<file path="config.mk">
export PLATFORM = asap7
export DESIGN_NAME = rf_access_arbiter
export DESIGN_NICKNAME = d
export VERILOG_FILES = /design/src/rtl/rf_access_arbiter.sv
export SDC_FILE = /design/constraint.sdc
export NUM_CORES = 1
export LEC_CHECK = 0
export ABC_AREA = 1
export BUFFER_PORTS_ARGS = -buffer_cell BUFx3_ASAP7_75t_R
export CAP_MARGIN = 20
export CORE_AREA = 1 1 18.5 10
export CORNER = BC
export DETAILED_ROUTE_END_ITERATION = 16
export DIE_AREA = 0 0 19.5 11
export GPL_ROUTABILITY_DRIVEN = 0
export PLACE_DENSITY = 0.73
export SYNTH_ARGS = -nofsm -noshare
export SYNTH_HDL_FRONTEND = slang
export SYNTH_SLANG_ARGS = --single-unit
</file>
<file path="constraint.sdc">
# times in ps, capacitances in fF
create_clock -name clk -period 250 [get_ports clk]
set_input_delay 25 -clock clk [delete_from_list [all_inputs] [get_ports clk]]
set_output_delay 25 -clock clk [all_outputs]
set_load 2 [all_outputs]
</file>
<file path="src/rtl/rf_access_arbiter.sv">
// rf_access_arbiter
//
// Shares one single-ported register file between two requesters. A command
// is granted only while the controller is IDLE. Writes take two cycles
// (IDLE, ISSUE). Reads take three cycles (IDLE, ISSUE, CAPTURE) and end with
// a one-cycle response strobe.
//
// Ports
//   clk, reset_n            clock, asynchronous active-low reset
//   reqN_valid/ready        command handshake for requester N (N = 0, 1);
//                           ready is combinational and asserted only in IDLE
//   reqN_write              1 = write reqN_wdata to reqN_da, 0 = read
//   reqN_da/aa/ba           destination and operand register addresses
//   reqN_wdata              write data
//   rsp_valid               one-cycle read response strobe
//   rsp_id                  requester that owns the response
//   rsp_a/b/d               read data for AA, BA and DA; held until the next read
//   rf_reset                synchronous initialise request to the register file
//   rf_rw                   register file port mode, 0 = READ, 1 = WRITE
//   rf_da/aa/ba/wdata       registered register file command
//   rf_aout/bout/dout       register file read data, valid the cycle after a READ edge
//   busy                    high in every state except IDLE
//
// state   | meaning
// --------+-----------------------------------------------------------
// INIT    | rf_reset high for one cycle after reset, no grants
// IDLE    | arbitrate, latch the winning command
// ISSUE   | drive rf_rw from the latched write flag for one cycle
// CAPTURE | register the register file read data into rsp_*
module rf_access_arbiter #(
    parameter int ADDR_W = 4,
    parameter int DATA_W = 16
) (
    input  logic              clk,
    input  logic              reset_n,

    input  logic              req0_valid,
    output logic              req0_ready,
    input  logic              req0_write,
    input  logic [ADDR_W-1:0] req0_da,
    input  logic [ADDR_W-1:0] req0_aa,
    input  logic [ADDR_W-1:0] req0_ba,
    input  logic [DATA_W-1:0] req0_wdata,

    input  logic              req1_valid,
    output logic              req1_ready,
    input  logic              req1_write,
    input  logic [ADDR_W-1:0] req1_da,
    input  logic [ADDR_W-1:0] req1_aa,
    input  logic [ADDR_W-1:0] req1_ba,
    input  logic [DATA_W-1:0] req1_wdata,

    output logic              rsp_valid,
    output logic              rsp_id,
    output logic [DATA_W-1:0] rsp_a,
    output logic [DATA_W-1:0] rsp_b,
    output logic [DATA_W-1:0] rsp_d,

    output logic              rf_reset,
    output logic              rf_rw,
    output logic [ADDR_W-1:0] rf_da,
    output logic [ADDR_W-1:0] rf_aa,
    output logic [ADDR_W-1:0] rf_ba,
    output logic [DATA_W-1:0] rf_wdata,
    input  logic [DATA_W-1:0] rf_aout,
    input  logic [DATA_W-1:0] rf_bout,
    input  logic [DATA_W-1:0] rf_dout,

    output logic              busy
);

    typedef enum logic [1:0] {
        INIT    = 2'd0,
        IDLE    = 2'd1,
        ISSUE   = 2'd2,
        CAPTURE = 2'd3
    } state_t;

    state_t state;

    // Last granted requester. It also names the owner of the command in
    // flight, so it doubles as the response id source in CAPTURE.
    logic last_grant;
    logic write_flag;

    logic              grant0;
    logic              grant1;
    logic              cmd_write;
    logic [ADDR_W-1:0] cmd_da;
    logic [ADDR_W-1:0] cmd_aa;
    logic [ADDR_W-1:0] cmd_ba;
    logic [DATA_W-1:0] cmd_wdata;

    // Round-robin: on a tie the requester not granted last wins.
    always_comb begin
        grant0 = 1'b0;
        grant1 = 1'b0;
        if (state == IDLE) begin
            if (req0_valid && req1_valid) begin
                grant0 = last_grant;
                grant1 = ~last_grant;
            end else begin
                grant0 = req0_valid;
                grant1 = req1_valid;
            end
        end
    end

    always_comb begin
        cmd_write = req0_write;
        cmd_da    = req0_da;
        cmd_aa    = req0_aa;
        cmd_ba    = req0_ba;
        cmd_wdata = req0_wdata;
        if (grant1) begin
            cmd_write = req1_write;
            cmd_da    = req1_da;
            cmd_aa    = req1_aa;
            cmd_ba    = req1_ba;
            cmd_wdata = req1_wdata;
        end
    end

    assign req0_ready = grant0;
    assign req1_ready = grant1;

    always_ff @(posedge clk or negedge reset_n) begin
        if (!reset_n) begin
            state      <= INIT;
            rf_reset   <= 1'b1;
            rf_rw      <= 1'b0;
            rf_da      <= '0;
            rf_aa      <= '0;
            rf_ba      <= '0;
            rf_wdata   <= '0;
            rsp_valid  <= 1'b0;
            rsp_id     <= 1'b0;
            rsp_a      <= '0;
            rsp_b      <= '0;
            rsp_d      <= '0;
            busy       <= 1'b1;
            last_grant <= 1'b1;
            write_flag <= 1'b0;
        end else begin
            // Both strobes are single-cycle by default; only the transitions
            // below raise them.
            rf_rw     <= 1'b0;
            rsp_valid <= 1'b0;
            case (state)
                INIT: begin
                    state    <= IDLE;
                    rf_reset <= 1'b0;
                    busy     <= 1'b0;
                end
                IDLE: begin
                    if (grant0 || grant1) begin
                        state      <= ISSUE;
                        busy       <= 1'b1;
                        last_grant <= grant1;
                        write_flag <= cmd_write;
                        rf_rw      <= cmd_write;
                        rf_da      <= cmd_da;
                        rf_aa      <= cmd_aa;
                        rf_ba      <= cmd_ba;
                        rf_wdata   <= cmd_wdata;
                    end
                end
                ISSUE: begin
                    if (write_flag) begin
                        state <= IDLE;
                        busy  <= 1'b0;
                    end else begin
                        state <= CAPTURE;
                    end
                end
                CAPTURE: begin
                    rsp_a     <= rf_aout;
                    rsp_b     <= rf_bout;
                    rsp_d     <= rf_dout;
                    rsp_id    <= last_grant;
                    rsp_valid <= 1'b1;
                    state     <= IDLE;
                    busy      <= 1'b0;
                end
                default: begin
                    state    <= INIT;
                    rf_reset <= 1'b1;
                    busy     <= 1'b1;
                end
            endcase
        end
    end

endmodule

</file>
Word-level counts from Yosys, hierarchy flattened:

Cells that the tools add are included.

* register bits: 85
* bits of input ports: 110
* output and inout port bits: 83
* word-level logic and storage cells: 45

* eq/ne operators: 5
* muxes and demuxes: 18
* bitwise gates (word level): 1
* reduce and logical (&&, ||, !) cells: 6

Operator list (number)
* two-way mux 16 bit: 1
* two-way mux 4 bit: 3
* two-way mux 1 bit: 10
* one-hot mux 2 bit (3 select lines): 1
* == test 2 bit (second input constant): 2
* two-way mux 2 bit: 2
* AND reduction 2 bit: 2
* one-hot mux 1 bit (3 select lines): 1
* == test 2 x 1 -> 1 bit (second input constant): 1
* logical NOT 2 bit: 1
* inequality test 2 x 1 -> 1 bit (second input constant): 1
* inequality test 2 bit (second input constant): 1
* OR reduction 2 bit: 1
* logical AND 1 bit: 1
* logical OR 1 bit: 1
* inverter 1 bit: 1

Logic depth before layout (Yosys ltp):

Gate-level depths: netlist of run 1.

* depth in word-level cells: 6
* gate-level depth with buffers: 7

Worst setup path after synthesis of run 1:

OpenSTA, ideal clock, no wires.

* path kind: register to register
* start point: register last_grant
* end point: register rf_wdata[10]
* library setup time: 15.0 ps
* arrival: 152.7 ps
* required time: 235.0 ps
* path slack: 82.2 ps
* stages on the path, launching flop included: 7
* cells stage by stage: DFFASRHQNx1 -> INVx2 -> AOI21x1 -> OAI21x1 -> BUFx12f -> NAND2x2 -> OAI21x1

* longest elaborated chain between the ends: 5

RTL lines
* from (decl): line 83 `logic last_grant;`
* from (signal assigned): line 159 `last_grant <= grant1;`
* inverter 1 bit: line 101 `grant1 = ~last_grant;`
* two-way mux 1 bit: line 99 `if (req0_valid && req1_valid) begin`
* two-way mux 1 bit: line 98 `if (state == IDLE) begin`
* logical OR 1 bit: line 156 `if (grant0 || grant1) begin`
* AND reduction 2 bit (no line)
* to (signal assigned): line 165 `rf_wdata <= cmd_wdata;`
* to (decl): line 64 `output logic [DATA_W-1:0] rf_wdata,`

Several ways; a longest one is shown, not always the timed one.
A chain may end at the register's enable or synchronous reset.

Final worst setup path of run 1:

* start point: register last_grant
* end point: output port req1_ready

* longest elaborated chain between the ends: 3

RTL lines
* inverter 1 bit: line 101
* two-way mux 1 bit: line 99
* two-way mux 1 bit: line 98
* to (decl): line 46 `output logic req1_ready,`

Every way passes these cells.

==> metrics.txt, run 1 <==
PortBufs 192; Worst EP arrival 207 ps; die area 214.5 µm²; Die H 11 µm; kind of critical path flop to output pin; H-tree depth 3; max-slew violation count 0; min Tclk post-route 232.3 ps; top-area cell type share of the netlist area 47.63%; clk buf depth 2; most frequent cells after synthesis INVx1 (144), DFFASRHQNx1 (85), OAI21x1 (61), NOR2x1 (53), AO21x1 (50); core area 155.4 µm²; final hold vios 0; Async S/R FF share, synth 100.0%; syn_area_per_cell 0.1301 µm²; Critical Path End req1_ready; most frequent cell after synthesis INVx1; pwr/cell area 33440 nW/µm²; Synth Register Bits 85; Final #Nets 1025; share of layout cells above drive strength 1 40.81%; Antenna diodes 0; Rel. slew slack 52.10%; drt total wl 1662 µm; number of global-route vias before repair 5686; TritonRoute pass-1 iters 3; I/O Pins 193; fin worst setup slack 17.70 ps; DR WL/cell 1.687 µm; FF-to-FF End rf_aa[1]; DRC errors left 0; Max Clock Freq 4.305 GHz; cell mode on critical path BUFx3; worst flop-to-flop path startpoint last_grant; TritonCTS Buffers 9; via count 5672; critical path required time 225 ps; Post-CTS Resized 0; Gate Count Post-Synth 520; setup violators final 0; Max rail drop VDD 8.644 mV; Tcrit/Tclk final 92.92%; cts hold-fix bufs 119; Die X 19.50 µm; Core Rows 33; Synth cell types 18; half-perimeter wire length after placement 1231 µm; prevailing post-synth register cell DFFASRHQNx1; largest stage delay on the critical path 54 ps; clock-pin slew on the worst setup and hold paths 21 ps; Overflow after GRT 0; clock latency on the worst-skew pair 47 ps; worst slack, placed 58.88 ps; TritonCTS clock tree done; first-pass GRT wire length 2751 µm; R2R cell count 7; Clock Skews 2.930 ps; post-CTS setup buffer count 0; RSZ-0062 raised after global routing no; Slew @ Worst Pin 153.3 ps; CTS Sinks 85; sequential element share of the synthesized area 47.63%; CP endpoint kind output pin; Initial Util 43.53%; setup TNS 0 ps; crit path max fanout 30; Area contributors post-synth DFFASRHQNx1 (48%), OAI21x1 (11%), INVx1 (9.3%); Worst Setup Start Kind flop; largest net degree at the start of global routing 50; LEAKAGE 49.32 nW; R2R Setup Slk 43 ps; cell accounting for the most synthesized area DFFASRHQNx1; Worst Hold Class primary input to flop; Total GRT Usage 9.811%; DRT antenna net count 0; P&R area growth vs syn 47.16%; crit path launch last_grant; DR vias/cell 5.758; Maximum Capacitance Violations 0; synth warn 1; First DRT Iteration DRCs 116; Syn Std Cell Area 67.65 µm²; outcome finished clean; Crit-path slowest cell DFFASRHQNx1; Cell Chain, Critical Path OAI21x1, BUFx3, NOR2x1, BUFx3; Root Buffer BUFx4
-- power by group --
part | internal, W | switching (W) | leakage, nW | total, W
combinational | 0.000898 | 0.00109 | 38.4 | 0.00199
clock | 0.000117 | 0.000183 | 1.15 | 0.000300
sequential | 0.000879 | 0.000160 | 9.76 | 0.00104
-- layout make-up --
class | instances | area [µm²]
fill | 830 | 55.86
sequential | 85 | 32.22
timing repair buffer | 328 | 27.45
multi-input combinational | 259 | 26.23
inverter | 147 | 6.488
tie | 85 | 3.718
tap | 66 | 1.925
clock buffer | 10 | 1.094
clock inverter | 5 | 0.4228
-- layer usage --
layer  up-vias  GRT usage, %  part of all wire (%)  routed length, µm
M7           -             0                     0                  0
M6           0             0                     0                  0
M5           0         2.577                   3.5                 58
M4         102         4.804                    13                220
M3         414         17.68                    44                726
M2        2918         23.37                    39                656
M1        2238             -                     -                  -
-- worst min path at each step --
| stage | from | end | slack [ps] | cells after the start |
|---|---|---|---|---|
| final | req1_da[0] | rf_da[0] | 2 | 4 |
| after global placement | busy | busy | 39 | 1 |
| after CTS | req1_ba[0] | rf_ba[0] | 0.01 | 4 |
| after detailed placement | rf_bout[9] | rsp_b[9] | 39 | 2 |
| after floorplan | reset_n | busy | -0.8 | 0 |
| after global routing | req0_wdata[9] | rf_wdata[9] | 0.09 | 5 |
-- stage by stage --
step / hold WS, ps / std cells / power (W) / cell area, µm² / util [%]
floorplan: -0.7917 / 604 / 0.002431 / 71.33 / -
global placement: 38.86 / 849 / 0.002963 / 89.22 / 57.41
detailed placement: 39.08 / 849 / 0.002988 / 89.22 / 57.41
CTS: 0.01273 / 983 / 0.003342 / 99.41 / 63.96
global route: 0.09127 / 985 / 0.003460 / 99.55 / 64.06
finish: 1.668 / 985 / 0.003329 / 99.55 / 64.06
-- cells by family after synthesis --
group / count (synthesis) / share of synthesized area (%)
simple gates: 143 / 20.82
flops: 85 / 47.63
other cells: 1 / 0.06466
buf+inv: 175 / 13.62
compound gates: 116 / 17.87
-- sequential cells by signal, summed over array words and instances (netlist names) --
register	count
rsp_a	16
last_grant	1
rf_reset	1
rsp_valid	1
rf_wdata	16
rsp_b	16
rf_ba	4
rf_rw	1
write_flag	1
rf_da	4
rf_aa	4
rsp_d	16
rsp_id	1
state	2
busy	1
-- cell usage in the layout (no fill, tap or decap), types with 9 or more instances in the layout --
cell type,count
BUFx2,121
NAND2x2,27
BUFx3,198
NAND2x1,33
NOR2x1,52
BUFx6f,9
OAI21x1,61
AO21x1,50
BUFx4,9
AND3x1,30
DFFASRHQNx1,85
INVx1,144
TIEHIx1,85
-- worst max-delay path: cells and delay by family, from the launching register on --
kind / cells / cell delay (ps)
AO/OA/AOI/OAI: 1 / 19
buffers and inverters: 2 / 63
flip-flops: 1 / 54
AND/OR/NAND/NOR: 1 / 20
No activity file was read; power rests on OpenSTA's default activity.
==> run 2, diff against run 1 <==
PLACE_DENSITY = 0.76   (was 0.73)
clock period = 210 ps   (was 250 ps; I/O delays follow)
==> metrics.txt, run 2 (synthesis gave the netlist of run 1 again) <==
LEAKAGE 50.85 nW (+3.1%); Finished Core Util 65.78% (+1.7 points); core area 155.4 µm² (unchanged); kind of critical path flop to output pin; clock-pin slew on the worst setup and hold paths 19 ps (-2 ps); P&R area growth vs syn 51.12%; setup violators final 0 (unchanged); Max rail drop VDD 13.51 mV (+56%); Tcrit/Tclk final 95.51%; CTS Sinks 85 (unchanged); setup TNS 0 ps (unchanged); critical path required time 189 ps (-36 ps); outcome finished clean; FF-to-FF End rf_wdata[15]; Clock Skews 2.599 ps (-0.3312 ps); R2R Setup Slk 26 ps (-18 ps); TritonCTS clock tree done; CP endpoint kind output pin; hold depth 4 (unchanged); fin cells 1022 (+3.8%); Placed Area 89.10 µm² (-0.13%); I/O Pins 193 (unchanged); TritonCTS Buffers 9 (unchanged); Initial Util 43.53% (unchanged); Max Clock Freq 4.986 GHz; Worst EP arrival 180 ps (-28 ps); PortBufs 192 (unchanged); max-slew violation count 0 (unchanged); H-tree depth 3 (unchanged); clock latency on the worst-skew pair 47 ps (about the same); DR WL/cell 1.685 µm (-0.14%); crit path launch state[0]; via count 5961 (+5.1%); die area 214.5 µm² (unchanged); DR vias/cell 5.833 (+1.3%); Antenna diodes 0 (unchanged); commonest non-fill, non-tap cell in the layout BUFx3; final hold vios 0 (unchanged); Root Buffer BUFx4; Core Rows 33 (unchanged); DRT antenna net count 0 (unchanged); Worst Setup Start Kind flop; DRC errors left 0 (unchanged); final hold slack 2.682 ps (+1.015 ps); Rel. slew slack 62.86% (+11 points); RSZ-0062 raised after global routing no; drt total wl 1722 µm (+3.6%); Overflow after GRT 0 (unchanged); Critical Path End req1_ready; Maximum Capacitance Violations 0 (unchanged); TritonRoute pass-1 iters 4 (+1); Slew @ Worst Pin 118.8 ps (-34.43 ps); crit path max fanout 18 (-40%); Total GRT Usage 10.17% (+0.35 points); pwr/cell area 40110 nW/µm² (+20%); first-pass GRT wire length 2835 µm (+3.1%); Final #Nets 1062 (+3.6%); most frequent cells in the layout BUFx3 (201), BUFx2 (156), INVx1 (144); Die H 11 µm (unchanged); worst flop-to-flop path startpoint last_grant; First DRT Iteration DRCs 155 (+34%); Die X 19.50 µm (unchanged); R2R cell count 7 (unchanged); half-perimeter wire length after placement 1241 µm (+0.78%); number of global-route vias before repair 5962 (+4.9%); FILL cells 780 (-6.0%); min Tclk post-route 200.6 ps; largest net degree at the start of global routing 42 (-16%); post-route cell area 102.2 µm² (+2.7%); share of layout cells above drive strength 1 43.10% (+2.3 points); Worst Hold Class primary input to flop; Inst Count DP 849 (unchanged); clk buf depth 2 (unchanged)
run 2: changes by cell type in the layout (fill, tap and decap cells not counted):
cell | previous run | this run
BUFx3 | 198 | 201
INVx3 | 3 | 2
BUFx6f | 9 | 8
BUFx2 | 121 | 156
INVx4 | 2 | 3
run 2: area by class of cell:
type	instances	area (µm²)	area share, %
Clock buffer	10	1.094	1.070
Timing Repair Buffer	365	30.12	29.46
Sequential cell	85	32.22	31.52
Multi-Input combinational cell	259	26.23	25.66
Tie cell	85	3.718	3.637
Inverter	147	6.488	6.346
Tap cell	66	1.925	1.882
Clock inverter	5	0.4374	0.4278
run 2: where the power goes:
part / switching, W / total, W / internal (W)
sequential: 0.000185 / 0.00123 / 0.00105
clock: 0.000220 / 0.000359 / 0.000139
combinational: 0.00135 / 0.00251 / 0.00116
run 2: worst max-delay path, cell delays in order, from the launching register on:
cell and delay, ps:
DFFASRHQNx1 48, INVx2 10, NAND2x2 15, BUFx6f 23
NOR2x1 16, BUFx3 17
run 2: per-layer routing:
metal / vias to the layer above / wire length (µm) / track usage [%]
M1: 2312 / - / -
M2: 3054 / 624 / 23.71
M3: 484 / 778 / 19.29
M4: 111 / 241 / 4.082
M5: 0 / 78 / 2.889
M6: 0 / 0 / 0
M7: - / 0 / 0
run 2: how the worst min path moves through the flow:
| stage | startpoint | end |
|---|---|---|
| after floorplan | reset_n | busy |
| after global placement | rf_aout[7] | rsp_a[7] |
| after detailed placement | rf_dout[7] | rsp_d[7] |
| after CTS | req1_write | write_flag |
| after global routing | req1_write | write_flag |
| final | req1_write | write_flag |
run 2: timing repair:
action | 4_1_cts | 5_1_grt
setup endpoints to repair | 2 | 0
gates resized for setup | 3 | 0
endpoints found under the hold margin | 117 | 0
setup buffers | 2 | 0
hold buffers | 156 | 0
run 2: through the flow:
stage / power [W] / setup WS (ps)
after CTS: 0.004104 / 7.355
after detailed placement: 0.003528 / 35.44
after global routing: 0.004250 / 0.7854
after floorplan: 0.002895 / 42.23
final: 0.004100 / 9.435
after global placement: 0.003497 / 36.79
==> run 3, diff against run 2 <==
PLACE_DENSITY = 0.73   (was 0.76)
clock period = 195 ps   (was 210 ps; I/O delays follow)
==> metrics.txt, run 3 (synthesis gave the netlist of run 1 again) <==
half-perimeter wire length after placement 1206 µm (-2.8%); DR vias/cell 5.754 (-1.4%); die area 214.5 µm² (unchanged); Clock Skews 2.673 ps (+0.07403 ps); First DRT Iteration DRCs 110 (-29%); P&R area growth vs syn 52.05%; fin cells 1024 (+0.20%); most frequent cells in the layout BUFx3 (202), BUFx2 (157), INVx1 (144); Worst EP arrival 222 ps (+42 ps); DRT antenna net count 0 (unchanged); crit path max fanout 21 (+3); setup TNS 0 ps (unchanged); setup violators final 0 (unchanged); CTS Sinks 85 (unchanged); Max Clock Freq 5.381 GHz; Max rail drop VDD 13.22 mV (-2.1%); M3 wire len 759 µm (-2.4%); kind of critical path flop to flop; WL M2 626 µm (+0.32%); final hold vios 0 (unchanged); Worst Hold Class primary input to asynchronous set/reset pin; pwr/cell area 43800 nW/µm² (+9.2%); number of global-route vias before repair 5853 (-1.8%); min Tclk post-route 185.8 ps; Inst Count DP 847 (-0.24%); drt total wl 1694 µm (-1.6%); largest stage delay on the critical path 55 ps (+7 ps); FILL cells 793 (+1.7%); Crit-path slowest cell DFFASRHQNx1; max-slew violation count 0 (unchanged); Antenna diodes 0 (unchanged); Overflow after GRT 0 (unchanged); LEAKAGE 51.44 nW (+1.2%); Tcrit/Tclk final 95.30%; core area 155.4 µm² (unchanged); commonest non-fill, non-tap cell in the layout BUFx3; I/O Pins 193 (unchanged); DRC errors left 0 (unchanged); via count 5892 (-1.2%); critical path required time 231 ps (+42 ps); cell mode on critical path OAI21x1; Cell Chain, Critical Path INVx2, AOI21x1, OAI21x1, BUFx6f, NAND2x1, OAI21x1, BUFx2; Placed Area 89.16 µm² (about the same); CP endpoint kind flop; Initial Util 43.53% (unchanged); H-tree depth 3 (unchanged); largest net degree at the start of global routing 52 (+24%); clock latency on the worst-skew pair 48 ps (about the same); Die X 19.50 µm (unchanged); Total GRT Usage 9.919% (-0.25 points); share of layout cells above drive strength 1 43.22% (+0.12 points); clk buf depth 2 (unchanged); TritonCTS Buffers 9 (unchanged); DR WL/cell 1.654 µm (-1.8%); TritonCTS clock tree done; RSZ-0062 raised after global routing no; Maximum Capacitance Violations 0 (unchanged); Root Buffer BUFx4; Finished Core Util 66.19% (+0.40 points); outcome finished clean; post-route cell area 102.9 µm² (+0.61%); Worst Setup Start Kind flop; Final #Nets 1063 (+0.094%); Rel. slew slack 70.28% (+7.4 points); TritonRoute pass-1 iters 3 (-1); first-pass GRT wire length 2782 µm (-1.9%); Core Rows 33 (unchanged); Die H 11 µm (unchanged); wire length on M4 228 µm (-5.4%); Slew @ Worst Pin 95.10 ps (-23.73 ps); clock-pin slew on the worst setup and hold paths 19 ps (about the same); PortBufs 192 (unchanged)
==> run 3: routing by layer <==
metal	GRT usage, %	share of wire [%]
M7	0	0
M6	0	0
M5	3.104	4.7
M4	4.497	13
M3	18.37	45
M2	22.96	37
==> run 3: worst paths after layout <==
check | startpoint | endpoint | slack [ps] | cells past startpoint
max | last_grant | rf_ba[3] | 9 | 7
min | reset_n | state[0] | 1 | 3
max reg2reg | last_grant | rf_ba[3] | 9 | 7
min reg2reg | busy | busy | 40 | 1
max in group asynchronous | reset_n | rsp_d[12] | 129 | 4
min in group clk | rf_aout[0] | rsp_a[0] | 3 | 4
==> run 3: through the flow <==
stage	power [W]	hold WS, ps	setup WS, ps
finish	0.004505	1.305	9.174
global route	0.004675	0.4628	2.991
CTS	0.004512	1.659	8.927
detailed placement	0.003808	33.51	22.61
global placement	0.003776	32.65	24.35
floorplan	0.003117	-6.292	27.23
==> run 3: cell type report <==
cell class                 count  area [µm²]  share of cell area [%]
clock inverter                 5      0.4666                  0.4536
clock buffer                  11       1.385                   1.347
sequential                    85       32.22                   31.33
inverter                     147       6.488                   6.308
tap                           66       1.925                   1.871
tie                           85       3.718                   3.614
multi-input combinational    259       26.23                   25.50
timing repair buffer         366       30.43                   29.58
==> run 3: power breakdown <==
| group | switching, W | internal [W] |
|---|---|---|
| combinational | 0.00145 | 0.00129 |
| sequential | 0.000197 | 0.00113 |
| clock | 0.000250 | 0.000198 |
==> run 3: worst max-delay path: cells and delay by family (launching register included) <==
family,cells,cell delay [ps]
AOI/OAI and AO/OA,3,34
buffers and inverters,3,57
DFF,1,55
and+or+nand+nor,1,14
==> run 3: repair_timing <==
item	in CTS	in global routing
setup endpoints to repair	2	0
resized for setup	2	0
hold buffers	157	0
hold endpoints to repair	115	0
setup buffers	4	0
